File: config.mk
export PLATFORM = asap7
export DESIGN_NAME = q2a03_bus_sequencer
export DESIGN_NICKNAME = d
export VERILOG_FILES = /design/src/rtl/q2a03_pkg.sv /design/src/rtl/q2a03_clk_div.sv /design/src/rtl/q2a03_bus_sequencer.sv
export SDC_FILE = /design/constraint.sdc
export NUM_CORES = 1
export LEC_CHECK = 0
export BUFFER_PORTS_ARGS = -buffer_cell BUFx2_ASAP7_75t_R
export CAP_MARGIN = 20
export CORE_MARGIN = 1.2
export CORE_UTILIZATION = 47
export CORNER = TC
export CTS_CLUSTER_SIZE = 10
export DETAILED_ROUTE_END_ITERATION = 6
export GPL_TIMING_DRIVEN = 0
export PLACE_DENSITY_LB_ADDON = 0.05
export SETUP_SLACK_MARGIN = 20.0
export SLEW_MARGIN = 30
export SYNTH_ARGS = -nofsm -noshare
export SYNTH_HDL_FRONTEND = slang
export SYNTH_SLANG_ARGS = --single-unit
File: constraint.sdc
# times in ps, capacitances in fF
create_clock -name G_clock -period 240 [get_ports G_clock]
set_input_delay 24 -clock G_clock [delete_from_list [all_inputs] [get_ports G_clock]]
set_output_delay 24 -clock G_clock [all_outputs]
set_load 1 [all_outputs]
File: src/rtl/q2a03_pkg.sv
// Q2A03 bus-sequencer shared definitions: default timing, skip encodings,
// request record and the T-state shift helper.
package q2a03_pkg;

  localparam int DIV_DEFAULT        = 12;
  localparam int PHI2_START_DEFAULT = 6;
  localparam int ADDR_W_DEFAULT     = 16;
  localparam int DATA_W_DEFAULT     = 8;

  // Number of extra T-states skipped at the next sequencer advance.
  localparam logic [1:0] SKIP_NONE = 2'd0;
  localparam logic [1:0] SKIP_1    = 2'd1;
  localparam logic [1:0] SKIP_2    = 2'd2;
  localparam logic [1:0] SKIP_3    = 2'd3;

  // One datapath transaction as presented by the core.
  typedef struct packed {
    logic                      write;
    logic [ADDR_W_DEFAULT-1:0] addr;
    logic [DATA_W_DEFAULT-1:0] wdata;
  } q2a03_req_t;

  // Shift distance applied to the one-hot T-state on a normal advance.
  function automatic logic [4:0] skip_shift(input logic [1:0] skip);
    return {3'b000, skip} + 5'd1;
  endfunction

endpackage

File: src/rtl/q2a03_clk_div.sv
// Master-clock divider: tick counter 0..DIV-1, registered phi2 phase and the
// end-of-cycle strobe. Shared with the PPU/APU timing blocks.
module q2a03_clk_div
  import q2a03_pkg::*;
#(
  parameter int DIV        = DIV_DEFAULT,
  parameter int PHI2_START = PHI2_START_DEFAULT,
  parameter int TICK_W     = $clog2(DIV)
) (
  input  logic              G_clock,
  input  logic              G_reset,
  output logic [TICK_W-1:0] tick,
  output logic              G_phy2,
  output logic              cyc_end
);

  logic [TICK_W-1:0] tick_r;
  logic [TICK_W-1:0] tick_s;
  logic              phy2_r;
  logic              phy2_s;
  logic              cyc_end_s;

  // Next tick value and the phi2 level that goes with it.
  always_comb begin
    cyc_end_s = (tick_r == TICK_W'(DIV - 1));
    tick_s    = tick_r + {{(TICK_W-1){1'b0}}, 1'b1};
    if (cyc_end_s) begin
      tick_s = {TICK_W{1'b0}};
    end else begin
      tick_s = tick_r + {{(TICK_W-1){1'b0}}, 1'b1};
    end
    phy2_s = (tick_s >= TICK_W'(PHI2_START));
  end

  // Tick counter and phi2 phase register.
  always_ff @(posedge G_clock or negedge G_reset) begin
    if (!G_reset) begin
      tick_r <= {TICK_W{1'b0}};
      phy2_r <= 1'b0;
    end else begin
      tick_r <= tick_s;
      phy2_r <= phy2_s;
    end
  end

  assign tick    = tick_r;
  assign G_phy2  = phy2_r;
  assign cyc_end = cyc_end_s;

endmodule

File: src/rtl/q2a03_bus_sequencer.sv
// Q2A03 bus-cycle engine: one bus transaction per CPU cycle, read stalls on
// G_ready, one-hot T-state sequencer with skip/restart.
// Optional build macro Q2A03_BUS_STALL_CNT_EN adds stall_clr / stall_cnt.
module q2a03_bus_sequencer
  import q2a03_pkg::*;
#(
  parameter int DIV        = DIV_DEFAULT,
  parameter int PHI2_START = PHI2_START_DEFAULT,
  parameter int CYCLE_W    = 8,
  parameter int ADDR_W     = 16,
  parameter int DATA_W     = 8
) (
  input  logic               G_clock,
  input  logic               G_reset,
  input  logic               G_ready,
  input  logic [DATA_W-1:0]  G_rd_data,
  output logic [ADDR_W-1:0]  G_addr,
  output logic [DATA_W-1:0]  G_wr_data,
  output logic               G_rdwr,
  output logic               G_phy2,
  output logic               G_sync,
  input  logic               req_valid,
  output logic               req_ready,
  input  logic               req_write,
  input  logic [ADDR_W-1:0]  req_addr,
  input  logic [DATA_W-1:0]  req_wdata,
  output logic               rsp_valid,
  output logic [DATA_W-1:0]  rsp_data,
  input  logic [1:0]         seq_skip,
  input  logic               seq_restart,
  output logic [CYCLE_W-1:0] cycle,
  output logic               cyc_end
`ifdef Q2A03_BUS_STALL_CNT_EN
  ,
  input  logic               stall_clr,
  output logic [15:0]        stall_cnt
`endif
);

  localparam int TICK_W = $clog2(DIV);

  logic [TICK_W-1:0]  tick_s;
  logic               cyc_end_s;
  logic               req_ready_s;
  logic               stall_event_s;

  logic [ADDR_W-1:0]  addr_r,      addr_s;
  logic [DATA_W-1:0]  wdata_r,     wdata_s;
  logic               rdwr_r,      rdwr_s;
  logic               stall_r,     stall_s;
  logic               rsp_valid_r, rsp_valid_s;
  logic [DATA_W-1:0]  rsp_data_r,  rsp_data_s;
  logic [CYCLE_W-1:0] cycle_r,     cycle_s;

  // Restart wins over skip; bits pushed past the top are lost, so an
  // all-zero state sticks until the next restart.
  function automatic logic [CYCLE_W-1:0] advance_cycle(
    input logic [CYCLE_W-1:0] cur,
    input logic [1:0]         skip,
    input logic               restart
  );
    logic [CYCLE_W-1:0] nxt;
    if (restart) begin
      nxt = {{(CYCLE_W-1){1'b0}}, 1'b1};
    end else begin
      nxt = cur << skip_shift(skip);
    end
    return nxt;
  endfunction

  q2a03_clk_div #(
    .DIV        (DIV),
    .PHI2_START (PHI2_START),
    .TICK_W     (TICK_W)
  ) u_clk_div (
    .G_clock (G_clock),
    .G_reset (G_reset),
    .tick    (tick_s),
    .G_phy2  (G_phy2),
    .cyc_end (cyc_end_s)
  );

  assign req_ready_s   = (tick_s == {TICK_W{1'b0}}) && !stall_r;
  assign stall_event_s = cyc_end_s && rdwr_r && !G_ready;

  // Request latch at tick 0, then end-of-cycle completion or read stall.
  always_comb begin
    addr_s      = addr_r;
    wdata_s     = wdata_r;
    rdwr_s      = rdwr_r;
    stall_s     = stall_r;
    rsp_valid_s = 1'b0;
    rsp_data_s  = rsp_data_r;
    cycle_s     = cycle_r;
    if (req_ready_s) begin
      if (req_valid) begin
        addr_s  = req_addr;
        wdata_s = req_wdata;
        rdwr_s  = !req_write;
      end else begin
        rdwr_s  = 1'b1;
      end
    end else if (cyc_end_s) begin
      if (stall_event_s) begin
        stall_s = 1'b1;
      end else begin
        stall_s     = 1'b0;
        rsp_valid_s = 1'b1;
        if (rdwr_r) begin
          rsp_data_s = G_rd_data;
        end else begin
          rsp_data_s = rsp_data_r;
        end
        cycle_s = advance_cycle(cycle_r, seq_skip, seq_restart);
      end
    end else begin
      rsp_valid_s = 1'b0;
    end
  end

  // Bus, response and sequencer state registers.
  always_ff @(posedge G_clock or negedge G_reset) begin
    if (!G_reset) begin
      addr_r      <= {ADDR_W{1'b0}};
      wdata_r     <= {DATA_W{1'b0}};
      rdwr_r      <= 1'b1;
      stall_r     <= 1'b0;
      rsp_valid_r <= 1'b0;
      rsp_data_r  <= {DATA_W{1'b0}};
      cycle_r     <= {{(CYCLE_W-1){1'b0}}, 1'b1};
    end else begin
      addr_r      <= addr_s;
      wdata_r     <= wdata_s;
      rdwr_r      <= rdwr_s;
      stall_r     <= stall_s;
      rsp_valid_r <= rsp_valid_s;
      rsp_data_r  <= rsp_data_s;
      cycle_r     <= cycle_s;
    end
  end

`ifdef Q2A03_BUS_STALL_CNT_EN
  logic [15:0] stall_cnt_r, stall_cnt_s;

  // Saturating count of stalled CPU cycles; clear has priority.
  always_comb begin
    stall_cnt_s = stall_cnt_r;
    if (stall_clr) begin
      stall_cnt_s = 16'h0000;
    end else if (stall_event_s && (stall_cnt_r != 16'hFFFF)) begin
      stall_cnt_s = stall_cnt_r + 16'h0001;
    end else begin
      stall_cnt_s = stall_cnt_r;
    end
  end

  // Stall counter register.
  always_ff @(posedge G_clock or negedge G_reset) begin
    if (!G_reset) begin
      stall_cnt_r <= 16'h0000;
    end else begin
      stall_cnt_r <= stall_cnt_s;
    end
  end

  assign stall_cnt = stall_cnt_r;
`else
  // Stall counting not built: no counter state.
`endif

  assign G_addr    = addr_r;
  assign G_wr_data = wdata_r;
  assign G_rdwr    = rdwr_r;
  assign G_sync    = cycle_r[0];
  assign req_ready = req_ready_s;
  assign rsp_valid = rsp_valid_r;
  assign rsp_data  = rsp_data_r;
  assign cycle     = cycle_r;
  assign cyc_end   = cyc_end_s;

endmodule

==> results.toml, run 1 <==
[yosys]
netlist_top_cells_area = "DFFASRHQNx1 55%, AO21x1 7.4%, AND3x1 7.1%"
netlist_instances = 232
yosys.area.top_type = "DFFASRHQNx1"
syn_area_per_cell_um2 = 0.143
ys_types = 23
syn_area_um2 = 33.3
synth-seq-cells = 48
ys_seq_area_share_pct = 54.7
synth_top_cell_area_share_pct = 54.7
yosysWarningCount = 1

[global_routing]
grt_first_pass_wirelength_um = 1270
grt_max_degree = 49
grt_pass1_vias = 2936
grt_usage_pct = 8.47
grt_remaining_overflow = 0

[layout]
layout.nets = 491
diodes = 0
seq_area_um2 = 18.2
multi_input_area_um2 = 11.9
final_cell_area_um2 = 52.5
nFillCells = 356
drive_above_1_share_pct = 49.0
synthToLayoutAreaGrowth_pct = 57.8

[timing]
rsz0062_at_grt = "true"
setup_viol = 22
worst_pin_slew_ps = 61.8
maxSlewViolCount = 0
skew_ps = 4.49
min_period_ps = 255
max_freq_mhz = 3930
period_share_pct = 106
slew_headroom_pct = 80.7
whs_ps = 3.87
hold_violations = 0
setup_slack_ps = -14.7

[routing]
route.detailed.drc = 0
avgViaCountPerCell = 5.64
ant_nets = 0
vias = 2880
wirelength_um = 790
drt-initial-drc-count = 58
dr.pass1.iters = 4
wl_per_cell_um = 1.55

[clocking]
clockBufferDepth = 2
cts_tree = "done"
clkSlewWorstSetupHoldPaths_ps = 40
cts_buffers = 5
cts_max_level = 2
root_buffer = "BUFx2"
clock-sinks = 48
clk_latency_ps = 55

[run]
max_cap_viol_count = 0

[place]
numPortBuffers = 82
placed_cell_area_um2 = 43.4
hpwl_um = 507
gp_congestion = 0.540

[critical_path]
required_ps = 216
start_kind = "register"
regToRegSetupSlack_ps = -13
crit_fanout = 4
worstSetupEndpointType = "output port"
cp.arrival_ps = 231
crit_type = "reg -> out"

[floorplan]
die_area_um2 = 117
die_h_um = 10.8
core_um2 = 67.4
dieWidth_um = 10.8
io_pins = 86
start_util_pct = 49.4
num_rows = 30

[outcome]
outcome = "finished with violations"
violations = "negative setup slack"

[hold_path]
min_path_type = "in -> async"

[pwr]
p_leak_nw = 46.3
cellPowerDensity_mw_per_mm2 = 8900
irDropWorstVdd_uv = 3500
==> layout by cell type, fill, tap and decap left out, drive strengths merged <==
| cell | instances |
|---|---|
| BUF | 187 |
| INV | 51 |
| DFFASRHQN | 48 |
| TIEHI | 48 |
| AO21 | 28 |
| AND3 | 27 |
| NAND2 | 16 |
| OA21 | 13 |
| OA211 | 7 |
| NOR2 | 6 |
| AOI21 | 5 |
| OAI22 | 5 |
| OR2 | 3 |
| XOR2 | 1 |
| OR3 | 1 |
| AND5 | 1 |
| AND4 | 1 |
| AND2 | 1 |
| OR5 | 1 |
| OR4 | 1 |
==> cell usage after synthesis (all sizes together) <==
library cell  instances
OR4                   1
OA211                 7
OR3                   1
NOR2                  6
TIEHI                 1
INV                  51
OA21                 13
BUF                  15
XOR2                  1
OR2                   3
AND5                  1
AND2                  1
AOI21                 5
NAND2                16
AND3                 27
OAI22                 5
AO21                 28
AND4                  1
OR5                   1
DFFASRHQN            48
==> final timing paths <==
check,cells after the start,endpoint,start
worst max-delay path,4,cyc_end,u_clk_div.tick[1]
worst min-delay path,4,cycle[6],G_reset
worst max register to register,6,rsp_data[0],u_clk_div.tick[1]
worst min register to register,1,cycle[7],cycle[7]
max in group asynchronous,5,G_rdwr,G_reset
min in group G_clock,3,G_addr[5],req_valid
==> sequential cells by signal, summed over array words and instances, names as in the netlist <==
name	flops
G_rdwr	1
cycle	8
rsp_data	8
G_addr	16
G_wr_data	8
stall_r	1
u_clk_div.G_phy2	1
rsp_valid	1
u_clk_div.tick	4
==> repair_timing <==
action | CTS | global route
hold buffers | 40 | 8
setup buffers | 26 | 5
gates cloned | 2 | 0
hold endpoints to repair | 34 | 19
gates resized for setup | 19 | 10
pin swaps | 16 | 10
endpoints found under the setup margin | 44 | 45
==> routing by layer <==
| metal | global-route usage [%] | vias to the layer above | wire length [um] |
|---|---|---|---|
| M1 | - | 1125 | - |
| M2 | 15.6 | 1516 | 249 |
| M3 | 18.2 | 185 | 401 |
| M4 | 4.11 | 54 | 90 |
| M5 | 3.49 | 0 | 49 |
| M6 | 0 | 0 | 0 |
| M7 | 0 | - | 0 |
==> per-stage QoR <==
stage	setup slack (ps)	setup TNS, ps	total power [mW]	util, %	cells
finish	-14.7	-131	0.467	77.9	511
global route	-24.8	-441	0.483	77.9	511
CTS	-10.8	-89.2	0.461	74.9	496
detailed placement	-26.1	-151	0.339	64.5	421
global placement	-24.6	-119	0.338	64.5	421
floorplan	-17.0	-33.9	0.291	-	279
==> report_power, final <==
| part | leakage, nW | switching [mW] | total [mW] | internal, mW |
|---|---|---|---|---|
| clock network | 0.716 | 0.0722 | 0.115 | 0.0429 |
| registers | 8.13 | 0.0138 | 0.221 | 0.207 |
| logic | 37.5 | 0.0588 | 0.131 | 0.0718 |
==> kinds of logic (layout without fill, tap and decap cells) <==
kind of cell	Yosys count	after routing	share of synthesized area (%)
AO/OA/AOI/OAI	58	58	17.8
XOR/XNOR	1	1	0.482
buffers and inverters	66	238	10.9
flip-flops	48	48	54.7
other	1	48	0.132
AND/OR/NAND/NOR	58	58	16.0
==> critical path: stages (launching register included) <==
cell and delay (ps):
DFFASRHQNx1 78, OR2x2 34, OR3x1 34, INVx1 12, BUFx3 18
==> area by class of cell <==
cell class,instances,area share (%)
buffer,15,3.53
clock buffer,7,1.22
inverter,51,4.25
multi-input combinational,117,22.6
sequential,48,34.7
tap,60,3.33
tie,48,4.00
timing repair buffer,165,26.4
Note: power is estimated with default switching activity, not from simulation.
==> run 2: changes to the inputs <==
Settings changed: CAP_MARGIN 20 to 10, CORE_ASPECT_RATIO set to 1.1.
Clock period 240 ps to 230 ps, I/O delays scaled along.
==> run 2 against run 1 <==
Net effect:
- the flow still finishes with violations (negative setup slack)
- power up 5.6%
- clock skew up 1.1 ps
- flip-flop and latch count unchanged
- non-clock buffer count up 8
- routed wire length down 3.2%
- largest cell class unchanged
- highest routed layer unchanged
==> results.toml, run 2 (same netlist as run 1, synthesis figures left out) <==
[routing]
wl_per_cell_um = 1.46
ant_nets = 0
dr.pass1.iters = 3
avgViaCountPerCell = 5.43
wirelength_um = 765
wl_m4_um = 67
dr_wl_m3_um = 401
drt-m2-wl_um = 250
route.detailed.drc = 0
vias = 2844
drt-initial-drc-count = 23

[place]
hpwl_um = 496
numPortBuffers = 82
placed_cell_area_um2 = 43.6
preCtsSetupSlack_ps = -35.3
place_inst = 425
gp_congestion = 0.546

[clocking]
clkSlewWorstSetupHoldPaths_ps = 43
cts_tree = "done"
cts_buffers = 5
clock-sinks = 48
root_buffer = "BUFx2"
cts_max_level = 2
clk_latency_ps = 55
clockBufferDepth = 2

[pwr]
p_int_mw = 0.341
power.switching_mw = 0.152
p_sw_share_pct = 30.8
pwr-share-seq_pct = 46.9
comb_power_share_pct = 28.7
clockPowerShare_pct = 24.4
irDropWorstVdd_uv = 2940
cellPowerDensity_mw_per_mm2 = 9190
p_leak_nw = 48.1

[layout]
drive_above_1_share_pct = 50.9
final_common_cell = "BUFx2"
mostFrequentLayoutCells = "142 x BUFx2, 49 x INVx1, 48 x DFFASRHQNx1, 48 x TIEHIx1"
nFillCells = 346
stdcell_count = 524
largest_reg_flops = 16
synthToLayoutAreaGrowth_pct = 61.3
layout.nets = 499
final_cell_area_um2 = 53.6
diodes = 0

[global_routing]
grt_first_pass_wirelength_um = 1200
grt_usage_pct = 7.84
grt_max_degree = 49
grt_remaining_overflow = 0
grt_pass1_vias = 2756

[critical_path]
endpoint = "req_ready"
start_kind = "register"
r2r-start = "u_clk_div.tick[0]"
worstSetupEndpointType = "output port"
r2r_end = "rsp_data[2]"
crit_fanout = 8
crit_start = "u_clk_div.tick[1]"
crit_type = "reg -> out"
regToRegSetupSlack_ps = -15
rr_worst_depth = 6
required_ps = 207
cp.arrival_ps = 229

[timing]
max_freq_mhz = 3970
maxSlewViolCount = 0
setup_slack_ps = -22.1
min_period_ps = 252
worst_pin_slew_ps = 43.5
period_share_pct = 110
hold_violations = 0
skew_ps = 5.62
setup_viol = 42
rsz0062_at_grt = "true"
slew_headroom_pct = 86.4

[floorplan]
start_util_pct = 48.5
die_area_um2 = 117
num_rows = 32
die_h_um = 11.2
io_pins = 86
core_um2 = 68.6
dieWidth_um = 10.4

[outcome]
violations = "negative setup slack"
outcome = "finished with violations"

[run]
max_cap_viol_count = 0

[hold_path]
min_path_type = "in -> async"
-- run 2: cell types whose count changed in the layout (fill, tap and decap cells not counted), sizes merged --
| cell | delta |
|---|---|
| BUF | +9 |
-- run 2: worst min-delay path by stage --
stage                             end          from
after floorplan                G_rdwr       G_reset
after global placement    rsp_data[7]  G_rd_data[7]
after detailed placement  rsp_data[0]  G_rd_data[0]
after CTS                   G_addr[6]     req_valid
after global routing        G_addr[5]     req_valid
final                        cycle[2]       G_reset
-- run 2: critical path: stages, from the launching register on --
cell and delay (ps):
DFFASRHQNx1 72, BUFx3 25, AND5x2 36, BUFx6f 23, BUFx6f 16
-- run 2: repair_timing --
item / in CTS / in global routing
resized for setup: 17 / 19
hold buffers: 45 / 3
cloned: 1 / 2
hold endpoints to repair: 35 / 27
setup buffers: 23 / 15
endpoints found under the setup margin: 46 / 49
pin swaps: 8 / 29
-- run 2: per-stage QoR --
| stage | TNS, ps | hold slack (ps) | util [%] | total power [mW] |
|---|---|---|---|---|
| global placement | -379 | 50.2 | 63.5 | 0.353 |
| CTS | -219 | 2.90 | 73.9 | 0.484 |
| global route | -595 | 2.46 | 78.2 | 0.510 |
| detailed placement | -390 | 50.5 | 63.5 | 0.354 |
| finish | -370 | 2.02 | 78.2 | 0.493 |
| floorplan | -105 | -3.67 | - | 0.303 |
-- run 2: metal layers --
layer  GRT usage (%)  vias up  part of all wire, %
M1                 -     1142                    -
M2              14.8     1483                   33
M3              16.9      160                   52
M4              3.40       59                  8.8
M5              3.28        0                  5.9
M6                 0        0                    0
M7                 0        -                    0
-- run 2: layout make-up --
type	instances	area [um2]	area share, %
multi-input cells	117	12.0	22.3
plain buffers	15	1.85	3.45
repair buffers	173	14.7	27.3
flip-flops and latches	48	18.2	33.9
clock buffers	8	0.685	1.28
tie cells	48	2.10	3.91
well taps	64	1.87	3.48
inverters	51	2.29	4.27
-- run 2: power by group through the flow --
stage,clock [mW],sequential (mW),combinational [mW]
2_1_floorplan,0,0.235,0.0685
3_3_place_gp,0,0.236,0.117
3_5_place_dp,0,0.237,0.117
4_1_cts,0.122,0.230,0.132
5_1_grt,0.127,0.233,0.150
6_report,0.120,0.231,0.142
==> run 3: changes to the inputs <==
Settings changed: CORE_UTILIZATION 47 to 48, CTS_BUF_LIST set to BUFx8_ASAP7_75t_R.
==> run 3 against run 2 <==
Net effect:
- the flow still finishes with violations (negative setup slack)
- combinational power is 13% lower
- core utilization fell by 1.8 points
- sequential share of layout area is 2.2 points higher
- cell area is 6.0% lower
- via count decreased by 3.8%
- final cell count is 9.0% lower
- maximum frequency is 1.4% higher
- first-iteration DRC count rose by 140%
- routed wire length down 5.5%
==> results.toml, run 3 (same netlist as run 1, synthesis figures left out) <==
[layout]
final_util_pct = 76.4
final_common_cell = "BUFx2"
multi_input_area_um2 = 11.8
mostFrequentLayoutCells = "99 x BUFx2, 50 x INVx1, 48 x DFFASRHQNx1, 48 x TIEHIx1, 28 x AO21x1"
largest_reg_flops = 16
synthToLayoutAreaGrowth_pct = 51.6
seq_area_um2 = 18.2
nFillCells = 350
diodes = 0
drive_above_1_share_pct = 44.3
layout.nets = 454
stdcell_count = 477

[pwr]
power.switching_mw = 0.157
clockPowerShare_pct = 33.3
p_sw_share_pct = 29.3
comb_power_share_pct = 23.2
irDropWorstVdd_uv = 2990
pwr-share-seq_pct = 43.5
cellPowerDensity_mw_per_mm2 = 10600
p_int_mw = 0.378
p_leak_nw = 44.9

[floorplan]
die_h_um = 11.1
start_util_pct = 50.4
io_pins = 86
dieWidth_um = 10.3
num_rows = 31
core_um2 = 66.0
die_area_um2 = 115

[timing]
min_period_ps = 249
whs_ps = 1.78
max_freq_mhz = 4020
skew_ps = 2.07
setup_slack_ps = -18.5
period_share_pct = 108
slew_headroom_pct = 86.0
tns_ps = -225
rsz0062_at_grt = "true"
hold_violations = 0
worst_pin_slew_ps = 44.9
setup_viol = 19
maxSlewViolCount = 0

[routing]
wl_per_cell_um = 1.52
route.detailed.drc = 0
dr.pass1.iters = 4
avgViaCountPerCell = 5.74
vias = 2737
drt-initial-drc-count = 56
wirelength_um = 723
ant_nets = 0

[place]
preCtsSetupSlack_ps = -35.5
hpwl_um = 496
place_inst = 423
gp_congestion = 0.546
numPortBuffers = 82

[critical_path]
critPathBufInv = 2
cp.arrival_ps = 280
worstSetupEndpointType = "register"
crit_fanout = 4
crit_path_frequent_cell = "BUFx6f"
slowest_delay_ps = 70
critPathTopFamily = "simple AND/OR/NAND/NOR gates"
crit_start = "u_clk_div.tick[1]"
path_cells = "OR2x2, OR5x1, BUFx6f, BUFx6f, NAND2x1, OA21x2"
start_kind = "register"
critPathSlowestCell = "DFFASRHQNx1"
r2r-start = "u_clk_div.tick[1]"
crit_type = "reg -> reg"
required_ps = 262

[hold_path]
min_path_type = "in -> async"

[clocking]
clk_latency_ps = 48
root_buffer = "BUFx8"
clockBufferDepth = 2
cts_buffers = 5
cts_max_level = 2
clkSlewWorstSetupHoldPaths_ps = 18
clock-sinks = 48
cts_tree = "done"

[global_routing]
grt_remaining_overflow = 0
grt_max_degree = 49
grt_usage_pct = 7.45
grt_first_pass_wirelength_um = 1130
grt_pass1_vias = 2557

[outcome]
violations = "negative setup slack"
outcome = "finished with violations"

[run]
max_cap_viol_count = 0
run 3: cell count changes in the layout (fill, tap and decap cells not counted), sizes merged:
cell / delta
BUF: -47
INV: +2
run 3: worst paths after layout:
check,to,slack [ps],cells past startpoint
worst max-delay path,rsp_data[0],-19,6
worst min-delay path,rsp_data[6],2,3
worst max register to register,rsp_data[0],-19,6
worst min register to register,cycle[7],56,1
max in group asynchronous,cycle[0],171,4
min in group G_clock,G_rdwr,4,3
run 3: what timing repair did:
item,in CTS,in global routing
resized for setup,13,14
setup buffers,20,9
setup endpoints to repair,45,44
endpoints found under the hold margin,10,10
hold buffers,10,2
cloned,1,2
pin swaps,20,23
run 3: worst reg2reg max path: cells and delay by family, from the launching register on:
family / cells / stage delay (ps)
simple gates: 3 / 96
flops: 1 / 70
buf+inv: 2 / 43
compound gates: 1 / 23
run 3: metrics by stage:
| step | cell area [um2] | power (mW) |
|---|---|---|
| after detailed placement | 43.5 | 0.354 |
| after global routing | 50.4 | 0.551 |
| final | 50.4 | 0.534 |
| after global placement | 43.5 | 0.353 |
| after CTS | 48.3 | 0.532 |
| after floorplan | 35.7 | 0.303 |
run 3: routing by layer:
metal	up-vias	wire (um)	track usage (%)
M7	-	0	0
M5	0	54	3.65
M6	0	0	0
M3	181	361	15.2
M4	65	66	3.41
M1	1052	-	-
M2	1439	240	14.3
run 3: area by class of cell:
class,instances,area share [%]
Buffer,15,3.67
Inverter,51,4.45
Clock buffer,6,2.08
Timing Repair Buffer,128,22.3
Sequential cell,48,36.1
Multi-Input combinational cell,117,23.3
Tie cell,48,4.16
Tap cell,62,3.58
Clock inverter,2,0.347
run 3: power groups by stage:
stage	sequential [mW]	combinational, mW	clock [mW]
6_report	0.233	0.124	0.178
5_1_grt	0.234	0.131	0.186
4_1_cts	0.232	0.121	0.179
3_5_place_dp	0.236	0.117	0
3_3_place_gp	0.236	0.117	0
2_1_floorplan	0.235	0.0685	0
